File: config.mk
export PLATFORM = asap7
export DESIGN_NAME = mc_main_control
export DESIGN_NICKNAME = d
export VERILOG_FILES = /design/src/rtl/mc_ctrl_pkg.sv /design/src/rtl/mc_ctrl_outdec.sv /design/src/rtl/mc_main_control.sv
export SDC_FILE = /design/constraint.sdc
export NUM_CORES = 1
export LEC_CHECK = 0
export BUFFER_PORTS_ARGS = -buffer_cell BUFx2_ASAP7_75t_R
export CAP_MARGIN = 20
export CELL_PAD_IN_SITES_DETAIL_PLACEMENT = 1
export CELL_PAD_IN_SITES_GLOBAL_PLACEMENT = 1
export CORE_MARGIN = 1
export CORE_UTILIZATION = 35
export CORNER = BC
export CTS_CLUSTER_SIZE = 16
export DETAILED_ROUTE_END_ITERATION = 7
export PLACE_DENSITY_LB_ADDON = 0.1
export SYNTH_ARGS = -nofsm -noshare
export SYNTH_HDL_FRONTEND = slang
export SYNTH_HIERARCHICAL = 1
export SYNTH_MINIMUM_KEEP_SIZE = 0
export SYNTH_SLANG_ARGS = --single-unit
File: constraint.sdc
# times in ps, capacitances in fF
create_clock -name clk -period 300 [get_ports clk]
set_clock_uncertainty 10 [all_clocks]
set_input_delay 90 -clock clk [delete_from_list [all_inputs] [get_ports clk]]
set_output_delay 90 -clock clk [all_outputs]
set_load 1 [all_outputs]
File: src/rtl/mc_ctrl_pkg.sv
// Shared constants and types for the multi-cycle MIPS main control.
// Optional macro MC_CTRL_ADDI_EN adds the addi instruction and its ADDI_EX state.
package mc_ctrl_pkg;

    // Opcodes taken from IR[31:26]
    localparam logic [5:0] OP_RTYPE = 6'b000000;
    localparam logic [5:0] OP_J     = 6'b000010;
    localparam logic [5:0] OP_BEQ   = 6'b000100;
    localparam logic [5:0] OP_ADDI  = 6'b001000;
    localparam logic [5:0] OP_ORI   = 6'b001101;
    localparam logic [5:0] OP_LW    = 6'b100011;
    localparam logic [5:0] OP_SW    = 6'b101011;

    // State encodings; INIT is zero, ADDI_EX takes the last slot
    localparam logic [3:0] S_INIT    = 4'd0;
    localparam logic [3:0] S_FETCH   = 4'd1;
    localparam logic [3:0] S_DECODE  = 4'd2;
    localparam logic [3:0] S_MEM_ADR = 4'd3;
    localparam logic [3:0] S_MEM_RD  = 4'd4;
    localparam logic [3:0] S_MEM_WB  = 4'd5;
    localparam logic [3:0] S_MEM_WR  = 4'd6;
    localparam logic [3:0] S_R_EX    = 4'd7;
    localparam logic [3:0] S_R_WB    = 4'd8;
    localparam logic [3:0] S_BRANCH  = 4'd9;
    localparam logic [3:0] S_ORI_EX  = 4'd10;
    localparam logic [3:0] S_IMM_WB  = 4'd11;
    localparam logic [3:0] S_JUMP    = 4'd12;
`ifdef MC_CTRL_ADDI_EN
    localparam logic [3:0] S_ADDI_EX = 4'd13;
`endif

    // Codes understood by the downstream ALU control
    localparam logic [2:0] ALU_ADD   = 3'b000;
    localparam logic [2:0] ALU_SUB   = 3'b001;
    localparam logic [2:0] ALU_OR    = 3'b010;
    localparam logic [2:0] ALU_RTYPE = 3'b100;

    // ALU B operand selects
    localparam logic [1:0] SRCB_REG     = 2'b00;
    localparam logic [1:0] SRCB_FOUR    = 2'b01;
    localparam logic [1:0] SRCB_IMM     = 2'b10;
    localparam logic [1:0] SRCB_IMM_SH2 = 2'b11;

    // PC source selects
    localparam logic [1:0] PCSRC_ALU    = 2'b00;
    localparam logic [1:0] PCSRC_ALUOUT = 2'b01;
    localparam logic [1:0] PCSRC_JUMP   = 2'b10;

    // Moore control word produced for each state
    typedef struct packed {
        logic       pc_write;
        logic       pc_write_cond;
        logic       i_or_d;
        logic       mem_read;
        logic       mem_write;
        logic       ir_write;
        logic       mem_to_reg;
        logic       reg_dst;
        logic       reg_write;
        logic       alu_src_a;
        logic [1:0] alu_src_b;
        logic       ext_op;
        logic [1:0] pc_source;
        logic [2:0] alu_op;
    } ctrl_t;

    // True for every opcode DECODE can dispatch
    function automatic logic op_known(input logic [5:0] op);
        logic k;
        k = (op == OP_RTYPE) || (op == OP_J) || (op == OP_BEQ) ||
            (op == OP_ORI) || (op == OP_LW) || (op == OP_SW);
`ifdef MC_CTRL_ADDI_EN
        k = k || (op == OP_ADDI);
`endif
        return k;
    endfunction

endpackage

File: src/rtl/mc_ctrl_outdec.sv
// Combinational state -> control word decoder for the main control.
// Optional macro MC_CTRL_ADDI_EN adds the ADDI_EX row.
module mc_ctrl_outdec
    import mc_ctrl_pkg::*;
#(
    parameter int ST_W = 4
) (
    input  logic [ST_W-1:0] state_i,
    output ctrl_t           ctrl_o
);

    // Every field defaults to zero; each state raises only what it needs
    always_comb begin
        ctrl_o           = '0;
        ctrl_o.alu_src_b = SRCB_REG;
        ctrl_o.pc_source = PCSRC_ALU;
        ctrl_o.alu_op    = ALU_ADD;
        case (state_i)
            S_FETCH: begin
                ctrl_o.mem_read  = 1'b1;
                ctrl_o.ir_write  = 1'b1;
                ctrl_o.pc_write  = 1'b1;
                ctrl_o.alu_src_b = SRCB_FOUR;
            end
            S_DECODE: begin
                ctrl_o.alu_src_b = SRCB_IMM_SH2;
                ctrl_o.ext_op    = 1'b1;
            end
            S_MEM_ADR: begin
                ctrl_o.alu_src_a = 1'b1;
                ctrl_o.alu_src_b = SRCB_IMM;
                ctrl_o.ext_op    = 1'b1;
            end
            S_MEM_RD: begin
                ctrl_o.mem_read = 1'b1;
                ctrl_o.i_or_d   = 1'b1;
            end
            S_MEM_WB: begin
                ctrl_o.reg_write  = 1'b1;
                ctrl_o.mem_to_reg = 1'b1;
            end
            S_MEM_WR: begin
                ctrl_o.mem_write = 1'b1;
                ctrl_o.i_or_d    = 1'b1;
            end
            S_R_EX: begin
                ctrl_o.alu_src_a = 1'b1;
                ctrl_o.alu_op    = ALU_RTYPE;
            end
            S_R_WB: begin
                ctrl_o.reg_write = 1'b1;
                ctrl_o.reg_dst   = 1'b1;
            end
            S_BRANCH: begin
                ctrl_o.alu_src_a     = 1'b1;
                ctrl_o.alu_op        = ALU_SUB;
                ctrl_o.pc_write_cond = 1'b1;
                ctrl_o.pc_source     = PCSRC_ALUOUT;
            end
            S_ORI_EX: begin
                ctrl_o.alu_src_a = 1'b1;
                ctrl_o.alu_src_b = SRCB_IMM;
                ctrl_o.alu_op    = ALU_OR;
            end
            S_IMM_WB: begin
                ctrl_o.reg_write = 1'b1;
            end
            S_JUMP: begin
                ctrl_o.pc_write  = 1'b1;
                ctrl_o.pc_source = PCSRC_JUMP;
            end
`ifdef MC_CTRL_ADDI_EN
            S_ADDI_EX: begin
                ctrl_o.alu_src_a = 1'b1;
                ctrl_o.alu_src_b = SRCB_IMM;
                ctrl_o.ext_op    = 1'b1;
            end
`endif
            default: ;
        endcase
    end

endmodule

File: src/rtl/mc_main_control.sv
// Main control FSM for the multi-cycle MIPS datapath.
// Optional macro MC_CTRL_ADDI_EN enables addi via the ADDI_EX state.
module mc_main_control
    import mc_ctrl_pkg::*;
#(
    parameter int OP_W = 6,
    parameter int ST_W = 4
) (
    input  logic            clk,
    input  logic            reset,
    input  logic [OP_W-1:0] op,
    input  logic            zero,
    output logic            pc_en,
    output logic            pc_write,
    output logic            pc_write_cond,
    output logic            i_or_d,
    output logic            mem_read,
    output logic            mem_write,
    output logic            ir_write,
    output logic            mem_to_reg,
    output logic            reg_dst,
    output logic            reg_write,
    output logic            alu_src_a,
    output logic [1:0]      alu_src_b,
    output logic            ext_op,
    output logic [1:0]      pc_source,
    output logic [2:0]      alu_op,
    output logic            illegal_op,
    output logic [ST_W-1:0] state
);

    logic [ST_W-1:0] state_q;
    logic [ST_W-1:0] state_d;
    ctrl_t           ctrl;

    // State register; reset aborts any instruction in flight
    always_ff @(posedge clk) begin
        if (reset) state_q <= S_INIT;
        else       state_q <= state_d;
    end

    // Next-state sequencing; stray encodings recover through FETCH
    always_comb begin
        state_d = S_FETCH;
        case (state_q)
            S_INIT:   state_d = S_FETCH;
            S_FETCH:  state_d = S_DECODE;
            S_DECODE: begin
                case (op)
                    OP_LW, OP_SW: state_d = S_MEM_ADR;
                    OP_RTYPE:     state_d = S_R_EX;
                    OP_BEQ:       state_d = S_BRANCH;
                    OP_ORI:       state_d = S_ORI_EX;
                    OP_J:         state_d = S_JUMP;
`ifdef MC_CTRL_ADDI_EN
                    OP_ADDI:      state_d = S_ADDI_EX;
`endif
                    default:      state_d = S_FETCH;
                endcase
            end
            S_MEM_ADR: begin
                if (op == OP_LW)      state_d = S_MEM_RD;
                else if (op == OP_SW) state_d = S_MEM_WR;
                else                  state_d = S_FETCH;
            end
            S_MEM_RD:  state_d = S_MEM_WB;
            S_R_EX:    state_d = S_R_WB;
            S_ORI_EX:  state_d = S_IMM_WB;
`ifdef MC_CTRL_ADDI_EN
            S_ADDI_EX: state_d = S_IMM_WB;
`endif
            default:   state_d = S_FETCH;
        endcase
    end

    mc_ctrl_outdec #(
        .ST_W    (ST_W)
    ) u_outdec (
        .state_i (state_q),
        .ctrl_o  (ctrl)
    );

    // Output drive: Moore word plus the zero- and op-dependent signals
    always_comb begin
        pc_write      = ctrl.pc_write;
        pc_write_cond = ctrl.pc_write_cond;
        i_or_d        = ctrl.i_or_d;
        mem_read      = ctrl.mem_read;
        mem_write     = ctrl.mem_write;
        ir_write      = ctrl.ir_write;
        mem_to_reg    = ctrl.mem_to_reg;
        reg_dst       = ctrl.reg_dst;
        reg_write     = ctrl.reg_write;
        alu_src_a     = ctrl.alu_src_a;
        alu_src_b     = ctrl.alu_src_b;
        ext_op        = ctrl.ext_op;
        pc_source     = ctrl.pc_source;
        alu_op        = ctrl.alu_op;
        pc_en         = ctrl.pc_write | (ctrl.pc_write_cond & zero);
        illegal_op    = (state_q == S_DECODE) && !op_known(op);
        state         = state_q;
    end

endmodule
File: asap7_excerpts/config.mk
# Excerpt of asap7/config.mk
# A value set with ?= is a default, which the design's own settings replace.
export DONT_USE_CELLS          = *x1p*_ASAP7* *xp*_ASAP7*
export DONT_USE_CELLS          += SDF* ICG*
export IO_PLACER_H             ?= M4
export IO_PLACER_V             ?= M5
export PLACE_DENSITY ?= 0.60
export MIN_ROUTING_LAYER       ?= M2
export MIN_CLK_ROUTING_LAYER   ?= M4
export MAX_ROUTING_LAYER       ?= M7
File: asap7_excerpts/tech.lef
# Excerpt of asap7/lef/asap7_tech_1x_201209.lef
LAYER M1
  TYPE ROUTING ;
  DIRECTION VERTICAL ;
  PITCH 0.036 ;
  WIDTH 0.018 ;
END M1
LAYER M2
  TYPE ROUTING ;
  DIRECTION HORIZONTAL ;
  WIDTH 0.018 ;
  PITCH 0.045 0.036 ;
END M2
LAYER M3
  TYPE ROUTING ;
  DIRECTION VERTICAL ;
  PITCH 0.036 ;
  WIDTH 0.018 ;
END M3
LAYER M4
  TYPE ROUTING ;
  DIRECTION HORIZONTAL ;
  PITCH 0.048 ;
  WIDTH 0.024 ;
END M4
LAYER M5
  TYPE ROUTING ;
  DIRECTION VERTICAL ;
  PITCH 0.048 ;
  WIDTH 0.024 ;
END M5
LAYER M6
  TYPE ROUTING ;
  DIRECTION HORIZONTAL ;
  PITCH 0.064 ;
  WIDTH 0.032 ;
END M6
LAYER M7
  TYPE ROUTING ;
  DIRECTION VERTICAL ;
  PITCH 0.064 ;
  WIDTH 0.032 ;
  TYPE ROUTING ;
  DIRECTION VERTICAL ;
END M7
# Excerpt of asap7/lef/asap7sc7p5t_28_R_1x_220121a.lef
SITE asap7sc7p5t
  CLASS CORE ;
  SIZE 0.054 BY 0.270 ;
END asap7sc7p5t
File: asap7_excerpts/setRC.tcl
# Excerpt of asap7/setRC.tcl
# kohm/um and fF/um, for estimates until the routed wires are extracted.
set_layer_rc -layer M2 -resistance 4.62311E-02 -capacitance 1.84542E-01
set_layer_rc -layer M3 -resistance 3.63251E-02 -capacitance 1.53955E-01
set_layer_rc -layer M4 -resistance 2.03083E-02 -capacitance 1.89434E-01
set_layer_rc -layer M5 -resistance 1.93005E-02 -capacitance 1.71593E-01
set_layer_rc -layer M6 -resistance 1.18619E-02 -capacitance 1.76146E-01
set_layer_rc -layer M7 -resistance 1.25311E-02 -capacitance 1.47030E-01
set_wire_rc -signal -resistance 3.23151E-02 -capacitance 1.73323E-01
set_wire_rc -clock -resistance 5.13971E-02 -capacitance 1.44549E-01
File: asap7_excerpts/cells.lib
/* Parts of the Liberty data used for synthesis and timing (excerpt, values as in the source). It
   holds, for a selection of cell families, the type with the most instances after synthesis (run
   1). Some cells of the worst setup path after layout (run 1) are included. Delay tables are given
   for some arcs of that path. Of an arc's conditions, only those that set its delay on the path are
   kept. Units and nominal conditions, the same in each file, are given once. Everything else is
   left out. */
/* asap7/lib/NLDM/asap7sc7p5t_AO_RVT_FF_nldm_211120.lib.gz */
library (asap7sc7p5t_AO_RVT_FF_nldm_211120) {
  delay_model : table_lookup;
  capacitive_load_unit (1,ff);
  leakage_power_unit : "1pW";
  time_unit : "1ps";
  voltage_unit : "1V";
  nom_temperature : 0;
  nom_voltage : 0.77;
  operating_conditions (PVT_0P77V_0C) {
    process : 1;
    temperature : 0;
    voltage : 0.77;
  }
  cell (AO21x1_ASAP7_75t_R) {
    area : 0.08748;
    leakage_power () {
      value : 82.0151;
    }
    pin (Y) {
      direction : output;
      function : "(A1 * A2) + (B)";
    }
    pin (A1) {
      direction : input;
      capacitance : 0.620008;
    }
    pin (A2) {
      direction : input;
      capacitance : 0.634173;
    }
    pin (B) {
      direction : input;
      capacitance : 0.634463;
    }
  }
}
/* asap7/lib/NLDM/asap7sc7p5t_INVBUF_RVT_FF_nldm_220122.lib.gz */
library (asap7sc7p5t_INVBUF_RVT_FF_nldm_211120) {
  cell (BUFx6f_ASAP7_75t_R) {
    area : 0.1458;
    leakage_power () {
      value : 260.93;
    }
    pin (Y) {
      direction : output;
      function : "A";
    }
    pin (A) {
      direction : input;
      capacitance : 1.33316;
    }
  }
  cell (INVx1_ASAP7_75t_R) {
    area : 0.04374;
    leakage_power () {
      value : 32.6162;
    }
    pin (Y) {
      direction : output;
      function : "!A";
    }
    pin (A) {
      direction : input;
      capacitance : 0.683716;
    }
  }
}
/* asap7/lib/NLDM/asap7sc7p5t_OA_RVT_FF_nldm_211120.lib.gz */
library (asap7sc7p5t_OA_RVT_FF_nldm_211120) {
  lu_table_template (delay_template_7x7_x1) {
    variable_1 : input_net_transition;
    variable_2 : total_output_net_capacitance;
  }
  cell (OA211x2_ASAP7_75t_R) {
    area : 0.11664;
    pin (Y) {
      direction : output;
      function : "(A1 * B * C) + (A2 * B * C)";
      timing () {
        related_pin : "C";
        timing_sense : positive_unate;
        timing_type : combinational;
        when : "(A1 * A2 * B)";
        cell_fall (delay_template_7x7_x1) {
          index_1 ("5, 10, 20, 40, 80, 160, 320");
          index_2 ("1.44, 2.88, 5.76, 11.52, 23.04, 46.08, 92.16");
          values ( \
            "27.1437, 30.0481, 34.6625, 42.3958, 56.3538, 83.3534, 137.074", \
            "28.6706, 31.5883, 36.2155, 43.9349, 57.895, 84.929, 138.605", \
            "31.9513, 34.8739, 39.486, 47.2416, 61.2327, 88.2592, 141.959", \
            "39.046, 41.9706, 46.5695, 54.2892, 68.2576, 95.2904, 148.977", \
            "51.105, 54.2167, 59.0118, 66.8086, 80.8461, 107.709, 161.442", \
            "68.6112, 72.0345, 77.2663, 85.5249, 99.8177, 126.838, 180.398", \
            "94.7547, 98.6063, 104.514, 113.382, 128.08, 155.176, 208.584" \
          );
        }
      }
    }
    pin (A1) {
      direction : input;
      capacitance : 0.541166;
    }
    pin (A2) {
      direction : input;
      capacitance : 0.570419;
    }
    pin (B) {
      direction : input;
      capacitance : 0.437017;
    }
    pin (C) {
      direction : input;
      capacitance : 0.447261;
    }
  }
}
/* asap7/lib/NLDM/asap7sc7p5t_SIMPLE_RVT_FF_nldm_211120.lib.gz */
library (asap7sc7p5t_SIMPLE_RVT_FF_nldm_250407) {
  lu_table_template (delay_template_7x7) {
    variable_1 : input_net_transition;
    variable_2 : total_output_net_capacitance;
  }
  cell (AND3x1_ASAP7_75t_R) {
    area : 0.08748;
    cell_leakage_power : 64.4823;
    leakage_power () {
      value : 64.4823;
    }
    pin (Y) {
      direction : output;
      function : "(A * B * C)";
    }
    pin (A) {
      direction : input;
      capacitance : 0.653322;
    }
    pin (B) {
      direction : input;
      capacitance : 0.612447;
    }
    pin (C) {
      direction : input;
      capacitance : 0.645417;
    }
  }
  cell (AND4x1_ASAP7_75t_R) {
    area : 0.10206;
    pin (Y) {
      direction : output;
      function : "(A * B * C * D)";
      timing () {
        related_pin : "B";
        timing_sense : positive_unate;
        timing_type : combinational;
        cell_rise (delay_template_7x7) {
          index_1 ("5, 10, 20, 40, 80, 160, 320");
          index_2 ("0.72, 1.44, 2.88, 5.76, 11.52, 23.04, 46.08");
          values ( \
            "20.3351, 23.2283, 28.0631, 36.4554, 51.9949, 82.307, 142.704", \
            "21.2481, 24.134, 28.9659, 37.358, 52.9047, 83.2212, 143.623", \
            "23.2168, 26.0965, 30.9288, 39.3194, 54.8652, 85.2012, 145.603", \
            "26.3191, 29.2817, 34.2178, 42.7747, 58.3775, 88.7442, 149.107", \
            "30.9595, 33.9873, 38.9708, 47.5331, 63.3393, 93.8658, 154.26", \
            "37.8233, 40.9792, 46.0885, 54.7429, 70.5113, 101.122, 161.884", \
            "48.0208, 51.5069, 56.9477, 65.8693, 81.8156, 112.438, 173.087" \
          );
        }
      }
    }
    pin (A) {
      direction : input;
      capacitance : 0.65759;
    }
    pin (B) {
      direction : input;
      capacitance : 0.613859;
    }
    pin (C) {
      direction : input;
      capacitance : 0.612111;
    }
    pin (D) {
      direction : input;
      capacitance : 0.630056;
    }
  }
}
/* asap7/lib/NLDM/asap7sc7p5t_SEQ_RVT_FF_nldm_220123.lib */
library (asap7sc7p5t_SEQ_RVT_FF_nldm_220123) {
  cell (DFFHQNx1_ASAP7_75t_R) {
    area : 0.2916;
    leakage_power () {
      value : 150.698;
    }
    pin (QN) {
      direction : output;
      function : "IQN";
    }
    pin (CLK) {
      direction : input;
      capacitance : 0.52201;
    }
    pin (D) {
      direction : input;
      capacitance : 0.62135;
    }
    ff (IQN,IQNN) {
      clocked_on : "CLK";
      next_state : "!D";
    }
  }
}
The excerpt's cells in the synthesized netlist (run 1).
Cells by type: AND3x1 (number 13, total area 1.137 um2); INVx1 (number 11, total area 0.481 um2); AO21x1 (number 9, total area 0.787 um2); DFFHQNx1 (number 4, total area 1.166 um2); BUFx6f (number 4, total area 0.583 um2); OA211x2 (number 2, total area 0.233 um2); AND4x1 (number 1, total area 0.102 um2); other types (24) (number 54, total area 5.642 um2); total (number 98, total area 10.133 um2).

Slew, load and delay along the final worst setup path (run 1). Loads are pin plus wire capacitance. Wire resistance can move a delay away from a plain table lookup.

Kind: input-to-output. Arrival at the input port: 90.0 ps.

Arcs: BUFx2 (pins A to Y, edge in and out fall to fall, wire delay to the input 0.0 ps, input transition 0.1 ps, fanout 3, load capacitance 2.19 fF, arc delay 12.9 ps); INVx1 (pins A to Y, edge in and out fall to rise, wire delay to the input 0.1 ps, input transition 9.0 ps, fanout 1, load capacitance 0.65 fF, arc delay 6.1 ps); AND4x1 (pins B to Y, edge in and out rise to rise, wire delay to the input 0.0 ps, input transition 6.8 ps, fanout 2, load capacitance 1.60 fF, arc delay 24.0 ps); AO21x2 (pins B to Y, edge in and out rise to rise, wire delay to the input 0.1 ps, input transition 15.7 ps, fanout 2, load capacitance 1.88 fF, arc delay 15.5 ps); NAND2x1 (pins B to Y, edge in and out rise to fall, wire delay to the input 0.1 ps, input transition 9.9 ps, fanout 1, load capacitance 0.50 fF, arc delay 5.6 ps); OA211x2 (pins C to Y, edge in and out fall to fall, wire delay to the input 0.0 ps, input transition 6.8 ps, fanout 1, load capacitance 0.65 fF, arc delay 26.1 ps); BUFx2 (pins A to Y, edge in and out fall to fall, wire delay to the input 0.1 ps, input transition 9.1 ps, fanout 1, load capacitance 1.14 fF, arc delay 14.3 ps).

Arrival time: 195.1 ps. Data required time: 200.0 ps. Slack: 4.9 ps.

==> flow_summary.ini, run 1 <==
[cts]
cts_max_level = 1
clockBufferDepth = 2
clk_pin_slew_worst_paths_ps = 7
cts_resized = 0
root_buffer = BUFx2
clock_sinks = 4
insertion_delay_ps = 25
cts_setup_buffers = 0
cts_hold_buf = 0
numCtsBuffers = 3
cts_tree = done

[worst_setup_path]
crit_chain = BUFx2 -> INVx1 -> AND4x1 -> AO21x2 -> NAND2x1 -> OA211x2 -> BUFx2
cp-start-kind = input pin
r2r_cells = 6
crit_top_cell = BUFx2
critPathArrivalTime_ps = 195
crit_path_max_fanout = 3
r2r-start = state[0]
cp_slowest_cell = OA211x2
critPathCaptureType = output pin
cpPeakStageDelay_ps = 26
reg2reg_slack_ps = 121
timing.rr.end = state[2]
crit_type = input pin to output pin
critPathRequiredTime_ps = 200

[yosys]
synth_area_per_cell_sq_um = 0.1034
synth_cell_types = 31
ys_seq_area_share_pct = 11.51
netlist_instances = 98
synth-seq-cells = 4
synth_top_area_cell = DFFHQNx1
syn_area_sq_um = 10.13
synthTopCellsByArea = DFFHQNx1 12%, AND3x1 11%, AO21x1 7.8%
ys_warn_count = 33
syn-num-nets = 107
synth_top_area_share_pct = 11.51

[pwr]
ir_drop_mv = 3.847
sw_frac_of_total_pct = 33.35
p_int_uw = 50.94
clkPwrFrac_pct = 27.5
p_sw_uw = 25.49
power.leakage_nw = 9.380
seq_power_share_pct = 28.9
p_comb_share_pct = 43.6
power_density_nw_per_um2 = 5674

[outcome]
outcome = finished clean

[sta]
setup_tns_ps = 0
hold_viol_final = 0
fmax_mhz = 3389
setup_violations = 0
worst_pin_slew_ps = 40.48
fin_crit_sh_pct = 98.37
rsz0062_at_grt = no
fin_crit_ps = 295.1
max_slew_margin_pct = 87.35
drv_slew = 0

[detailed_routing]
detailedRoute.firstPassIterationCount = 3
viasPerCell = 5.606
routed_wl_um = 233
ant_nets = 0
wl_per_cell_um = 1.371
vias = 953
drt_iter0_markers = 17
drc = 0

[finish]
syn2layout_area_growth_pct = 32.95
num_antenna_cells = 0
finalNonFillerCells = 170
n_fill_cell = 219
drive_above_1_share_pct = 52.27
regArea_sq_um = 1.166
largest_reg_flops = 4
nets = 143
multi_input_area_sq_um = 7.013

[min_path]
hold_path_depth = 2
hp-start = state[3]
hold_class = flip-flop to flip-flop
hold_end = state[0]

[grt]
overflow = 0
grt_usage_pct = 5.636
grt_pass1_wl_um = 384
grt_max_degree = 16
first_global_vias = 945

[floorplan]
die_area_sq_um = 54.46
initial_utilization_pct = 36.95
core_area_sq_um = 27.43
rows = 19
die_x_um = 7.380
io_pins = 33
fp.dieH_um = 7.380

[job]
drv_cap = 0

[place]
dp_cells = 166
dp_hpwl_um = 198.3
place_congestion = 0.4791
io_buffer_count = 32
-- cell usage in the layout, fill, tap and decap left out --
master    count
OR4x1         3
AOI22x1       1
OR3x2         1
INVx1        11
OA211x2       2
XNOR2x1       2
AOI21x1       3
AO21x2        2
INVx5         1
AOI211x1      2
OAI21x1       1
AND3x1       13
NOR2x1        4
DFFHQNx1      4
AO21x1        9
XOR2x2        1
NAND3x1       2
OR3x1         3
AO32x1        1
NAND2x1       3
AND2x2        8
OA21x2        3
INVx4         1
INVx2         2
AND4x2        3
BUFx2        35
INVx3         2
BUFx3         8
AND4x1        1
-- Yosys cell counts --
cell type  instances
OR4x1              3
INVx5              1
XOR2x2             1
OAI21x1            1
AO32x1             1
XNOR2x1            2
AO21x2             2
AOI22x1            1
BUFx3              2
INVx2              2
NOR2x1             4
AND3x1            13
NAND2x1            3
AOI211x1           2
AO21x1             9
BUFx6f             4
NAND3x1            2
OR3x1              3
INVx1             11
INVx4              1
OA211x2            2
OA21x2             3
OR3x2              1
INVx3              2
BUFx2              2
AND2x2             8
DFFHQNx1           4
AND4x1             1
AOI21x1            3
AND4x2             3
BUFx4f             1
-- layer usage --
layer / vias to the layer above / GRT usage, % / wire length, um
M3: 40 / 9.732 / 105
M7: - / 0 / 0
M6: 0 / 0 / 0
M4: 20 / 2.235 / 18
M5: 0 / 3.018 / 12
M1: 396 / - / -
M2: 497 / 12.89 / 97
-- area by class of cell --
type	count	share of cell area, %
tap	38	8.225
timing repair buffer	40	22.51
inverter	17	6.926
clock buffer	3	1.623
sequential	4	8.658
multi-input combinational	68	52.06
-- power by group through the flow --
| stage | combinational [mW] | sequential (mW) | clock (mW) |
|---|---|---|---|
| finish | 0.0333 | 0.0221 | 0.0210 |
| global route | 0.0350 | 0.0222 | 0.0229 |
| CTS | 0.0334 | 0.0221 | 0.0213 |
| detailed placement | 0.0334 | 0.0225 | 0 |
| global placement | 0.0332 | 0.0225 | 0 |
| floorplan | 0.0232 | 0.0226 | 0 |
-- kinds of logic after synthesis --
kind of cell	synth area share [%]
compound gates	25.76
buf+inv	19.28
flops	11.51
simple gates	38.42
xor+xnor	5.036
-- how the worst max path moves through the flow --
stage / endpoint / start
2_1_floorplan: illegal_op / op[2]
6_report: illegal_op / op[1]
3_5_place_dp: illegal_op / op[1]
4_1_cts: illegal_op / op[1]
3_3_place_gp: illegal_op / op[1]
5_1_grt: illegal_op / op[1]
-- stage by stage --
step           hold WS, ps  cell area (sq um)  worst slack (ps)  power [mW]  util [%]
6_report             49.85              13.47             4.889     0.07644     49.12
5_1_grt              52.57              13.47             2.116     0.08005     49.12
2_1_floorplan        42.81              10.13             26.14     0.04580         -
4_1_cts              49.96              13.38             1.056     0.07688     48.80
3_5_place_dp         50.73              13.17             1.184     0.05586     48.01
3_3_place_gp         49.99              13.17             2.101     0.05570     48.01
-- worst max-delay path: cells and delay by family --
kind            cells  cell delay, ps
simple gates        2              30
buf+inv             3              33
compound gates      2              42
Note: power is estimated with default switching activity, not from simulation.
==> inputs of run 2 (changes only) <==
--- a/config.mk
+++ b/config.mk
@@ -15,6 +15,7 @@
 export CTS_CLUSTER_SIZE = 16
 export DETAILED_ROUTE_END_ITERATION = 7
 export PLACE_DENSITY_LB_ADDON = 0.1
+export SETUP_SLACK_MARGIN = 30.0
 export SYNTH_ARGS = -nofsm -noshare
 export SYNTH_HDL_FRONTEND = slang
 export SYNTH_HIERARCHICAL = 1
==> flow_summary.ini, run 2 (synthesis gave the netlist of run 1 again) <==
[outcome]
outcome = finished clean

[place]
io_buffer_count = 32
dp_hpwl_um = 200.5
place_congestion = 0.4788

[grt]
grt_pass1_wl_um = 421
overflow = 0
grt_max_degree = 15
first_global_vias = 991
grt_usage_pct = 6.012

[pwr]
total_power_uw = 81.39
power_density_nw_per_um2 = 5593
power.leakage_nw = 10.72
ir_drop_mv = 3.313

[worst_setup_path]
timing.rr.end = state[2]
reg2reg_slack_ps = 134
crit_chain = BUFx12f -> INVx3 -> AND4x1 -> AO21x2 -> NAND2x1 -> OA211x2 -> BUFx3
cp.buffers_inverters = 3
crit_start = op[1]
crit_end = illegal_op
critPathArrivalTime_ps = 186
cp-start-kind = input pin
critPathCaptureType = output pin
r2r-start = state[2]
cp_slowest_cell = OA211x2
cpPeakStageDelay_ps = 25
r2r_cells = 6
cp.depth = 7
critPathRequiredTime_ps = 200
crit_family = compound AO/OA/AOI/OAI gates
crit_type = input pin to output pin
crit_path_max_fanout = 3

[cts]
numCtsBuffers = 3
insertion_delay_ps = 26
clk_pin_slew_worst_paths_ps = 9
clock_sinks = 4
root_buffer = BUFx2
cts_max_level = 1
cts_tree = done
clockBufferDepth = 2

[detailed_routing]
routed.top_layer = M5
vias = 990
route.m3.wl_um = 125
ant_nets = 0
m2Wirelength_um = 102
detailedRoute.firstPassIterationCount = 2
routed_wl_um = 262
drc = 0
drt_iter0_markers = 4
viasPerCell = 5.657
wl_m4_um = 20
wl_per_cell_um = 1.497

[floorplan]
die_area_sq_um = 54.46
initial_utilization_pct = 36.95
io_pins = 33
rows = 19
core_area_sq_um = 27.43
fp.dieH_um = 7.380
die_x_um = 7.380

[sta]
fmax_mhz = 3493
setup_violations = 0
max_slew_margin_pct = 88.15
fin_crit_ps = 286.3
hold_ws_ps = 56.21
rsz0062_at_grt = yes
fin_crit_sh_pct = 95.44
setup_tns_ps = 0
worst_pin_slew_ps = 37.91
drv_slew = 0
hold_viol_final = 0

[finish]
final_core_util_pct = 53.06
num_antenna_cells = 0
n_fill_cell = 241
largest_reg_flops = 4
drive_above_1_share_pct = 57.66
final_cell_mix = 30 x BUFx2, 14 x BUFx3, 12 x AND3x1
nets = 148
syn2layout_area_growth_pct = 43.60
final_common_cell = BUFx2

[job]
drv_cap = 0

[min_path]
hold_class = flip-flop to flip-flop
-- run 2: worst reg2reg max path, delay by kind of cell (launching register included) --
kind	cells	stage delay, ps
flip-flops	1	46
AO/OA/AOI/OAI	3	42
buffers and inverters	2	33
AND/OR/NAND/NOR	1	25
-- run 2: stage by stage --
stage | setup WS (ps) | std cells | instance area [sq um]
floorplan | 30.22 | 98 | 10.25
global placement | 3.647 | 165 | 13.08
detailed placement | 1.823 | 165 | 13.08
CTS | 12.22 | 172 | 14.19
global route | 11.55 | 175 | 14.55
finish | 13.67 | 175 | 14.55
-- run 2: what timing repair did --
action                                  CTS  global route
resized for setup                        19             4
pin swaps                                 2             2
hold buffers                              0             0
endpoints found under the setup margin    6             2
hold endpoints to repair                  0             0
setup buffers                             4             3
-- run 2: area by class of cell --
| cell class | count | area [sq um] | share of cell area [%] |
|---|---|---|---|
| Multi-Input combinational cell | 68 | 7.144 | 49.10 |
| Timing Repair Buffer | 45 | 3.864 | 26.55 |
| Sequential cell | 4 | 1.181 | 8.116 |
| Tap cell | 38 | 1.108 | 7.615 |
| Inverter | 17 | 1.035 | 7.114 |
| Clock buffer | 3 | 0.2187 | 1.503 |
-- run 2: how the worst min path moves through the flow --
stage | startpoint | to | slack [ps] | cells past startpoint
6_report | state[3] | state[0] | 56 | 2
5_1_grt | state[3] | state[0] | 59 | 2
4_1_cts | state[3] | state[0] | 53 | 2
3_5_place_dp | state[3] | state[0] | 52 | 2
3_3_place_gp | state[3] | state[0] | 51 | 2
2_1_floorplan | state[3] | state[0] | 43 | 2
-- run 2: per-layer routing --
metal,up-vias,track usage (%)
M6,0,0
M5,0,2.692
M2,520,12.95
M7,-,0
M4,21,2.314
M3,43,11.50
M1,406,-
-- run 2: power by group --
part           internal [mW]  switching (mW)
clock                 0.0132         0.00890
combinational         0.0195          0.0178
sequential            0.0212        0.000757
total                 0.0539          0.0275
==> inputs of run 3 (changes only) <==
--- a/config.mk
+++ b/config.mk
@@ -5,12 +5,13 @@
 export SDC_FILE = /design/constraint.sdc
 export NUM_CORES = 1
 export LEC_CHECK = 0
+export ABC_AREA = 1
 export BUFFER_PORTS_ARGS = -buffer_cell BUFx2_ASAP7_75t_R
 export CAP_MARGIN = 20
 export CELL_PAD_IN_SITES_DETAIL_PLACEMENT = 1
 export CELL_PAD_IN_SITES_GLOBAL_PLACEMENT = 1
 export CORE_MARGIN = 1
-export CORE_UTILIZATION = 35
+export CORE_UTILIZATION = 36
 export CORNER = BC
 export CTS_CLUSTER_SIZE = 16
 export DETAILED_ROUTE_END_ITERATION = 7
==> flow_summary.ini, run 3 <==
[sta]
setup_violations = 0
setup_tns_ps = 0
worst_pin_slew_ps = 30.61
fin_crit_ps = 271.8
timing.final.ws_setup_ps = 28.23
max_slew_margin_pct = 90.43
drv_slew = 0
fmax_mhz = 3680
fin_crit_sh_pct = 90.59
rsz0062_at_grt = yes
hold_viol_final = 0

[detailed_routing]
route.m3.wl_um = 142
drc = 0
m2Wirelength_um = 92
ant_nets = 0
detailedRoute.firstPassIterationCount = 2
viasPerCell = 5.021
wl_per_cell_um = 1.333
vias = 979
routed_wl_um = 260
drt_iter0_markers = 8
wl_m4_um = 14

[finish]
num_antenna_cells = 0
drive_above_1_share_pct = 59.35
syn2layout_area_growth_pct = 64.57
final_common_cell = BUFx2
final_cell_mix = 28 x BUFx2, 20 x BUFx3, 14 x NAND2x1
nets = 166
largest_reg_flops = 4
final_core_util_pct = 61.19
n_fill_cell = 241

[place]
place_congestion = 0.4905
place_ws_ps = 14.53
dp_hpwl_um = 219.1
io_buffer_count = 32

[pwr]
seq_power_share_pct = 23.2
p_int_uw = 63.10
power.leakage_nw = 13.55
total_power_uw = 99.26
ir_drop_mv = 1.812
clkPwrFrac_pct = 21.4
sw_frac_of_total_pct = 36.41
p_comb_share_pct = 55.4
p_sw_uw = 36.15
power_density_nw_per_um2 = 5508

[worst_setup_path]
crit_start = op[5]
critPathArrivalTime_ps = 172
critPathRequiredTime_ps = 200
r2r-start = state[3]
crit_family = simple AND/OR/NAND/NOR gates
crit_type = input pin to output pin
cp-start-kind = input pin
cpPeakStageDelay_ps = 19
cp_slowest_cell = AND3x1
crit_top_cell = BUFx3
crit_chain = BUFx12f -> NOR2x2 -> BUFx3 -> AND3x1 -> NOR3x1 -> BUFx3
crit_path_max_fanout = 3
critPathCaptureType = output pin
cp.buffers_inverters = 3

[floorplan]
io_pins = 33
initial_utilization_pct = 37.18
fp.dieH_um = 7.515
rows = 20
core_area_sq_um = 29.45
die_area_sq_um = 56.48
die_x_um = 7.515

[cts]
insertion_delay_ps = 25
root_buffer = BUFx2
cts_hold_buf = 0
clockBufferDepth = 2
numCtsBuffers = 3
cts_max_level = 1
clk_pin_slew_worst_paths_ps = 7
clock_sinks = 4
cts_tree = done

[yosys]
synth_top_area_cell = NAND2x1
synthTopCellsByArea = NAND2x1 11%, DFFHQNx1 11%, NOR2x1 10%
synth-seq-cells = 4
ys_warn_count = 33
synth_cell_types = 24
syn-num-nets = 113
ys_seq_area_share_pct = 10.65
post-synth-top-count-cell = NAND2x1
ys_async_sr_fraction_pct = 0
synth_top_flop_cell = DFFHQNx1
synth_area_per_cell_sq_um = 0.1053
netlist_instances = 104
syn_area_sq_um = 10.95
synth_top_area_share_pct = 11.19
netlist_top_cells_count = 14 x NAND2x1, 13 x INVx1, 13 x NOR2x1

[min_path]
hp-start = state[3]
hold_class = flip-flop to flip-flop

[job]
drv_cap = 0

[grt]
overflow = 0
grt_max_degree = 8
grt_pass1_wl_um = 445
first_global_vias = 1055
grt_usage_pct = 5.929

[outcome]
outcome = finished clean
run 3: worst register-to-register path: cells and delay by family (launching register included):
| kind | cells | stage delay [ps] |
|---|---|---|
| buf+inv | 2 | 33 |
| flops | 1 | 47 |
| compound gates | 1 | 7 |
| simple gates | 3 | 51 |
run 3: final timing paths:
check	slack [ps]	end	cells after the start
max	28	illegal_op	6
min	63	state[3]	3
max reg2reg	145	state[0]	6
min reg2reg	63	state[3]	3
run 3: through the flow:
step	hold WS [ps]	cells	cell area (sq um)
after floorplan	55.63	104	10.95
after global routing	63.24	195	18.02
after detailed placement	59.49	178	14.59
after CTS	63.54	188	16.85
final	62.69	195	18.02
after global placement	59.47	178	14.59
run 3: logic make-up (layout without fill, tap and decap cells):
kind of cell,Yosys count,in the layout,share of synthesized area (%)
and+or+nand+nor,56,56,53.26
AOI/OAI and AO/OA,19,19,20.51
buffers and inverters,24,75,13.98
xor gates and xnor gates,1,1,1.598
DFF,4,4,10.65
run 3: area by class of cell:
class | instances | area [sq um] | area share [%]
multi-input cells | 76 | 8.879 | 49.27
repair buffers | 52 | 5.293 | 29.37
clock buffers | 3 | 0.2187 | 1.214
flip-flops and latches | 4 | 1.210 | 6.715
inverters | 20 | 1.254 | 6.958
well taps | 40 | 1.166 | 6.472
run 3: layer usage:
layer / track usage, % / vias to the layer above / share of wire, %
M1: - / 420 / -
M2: 11.54 / 490 / 35
M7: 0 / - / 0
M5: 1.762 / 0 / 4.2
M4: 1.510 / 27 / 5.4
M3: 13.61 / 42 / 55
M6: 0 / 0 / 0
run 3: power by group through the flow:
stage	Sequential, mW	Combinational, mW	Clock, mW
after CTS	0.0231	0.0502	0.0213
after global placement	0.0231	0.0405	0
after global routing	0.0231	0.0574	0.0223
after floorplan	0.0230	0.0290	0
after detailed placement	0.0232	0.0410	0
final	0.0230	0.0550	0.0213
run 3: repair_timing:
item | in CTS | in global routing
setup endpoints to repair | 7 | 3
resized for setup | 35 | 9
pin swaps | 7 | 5
setup buffers | 7 | 7
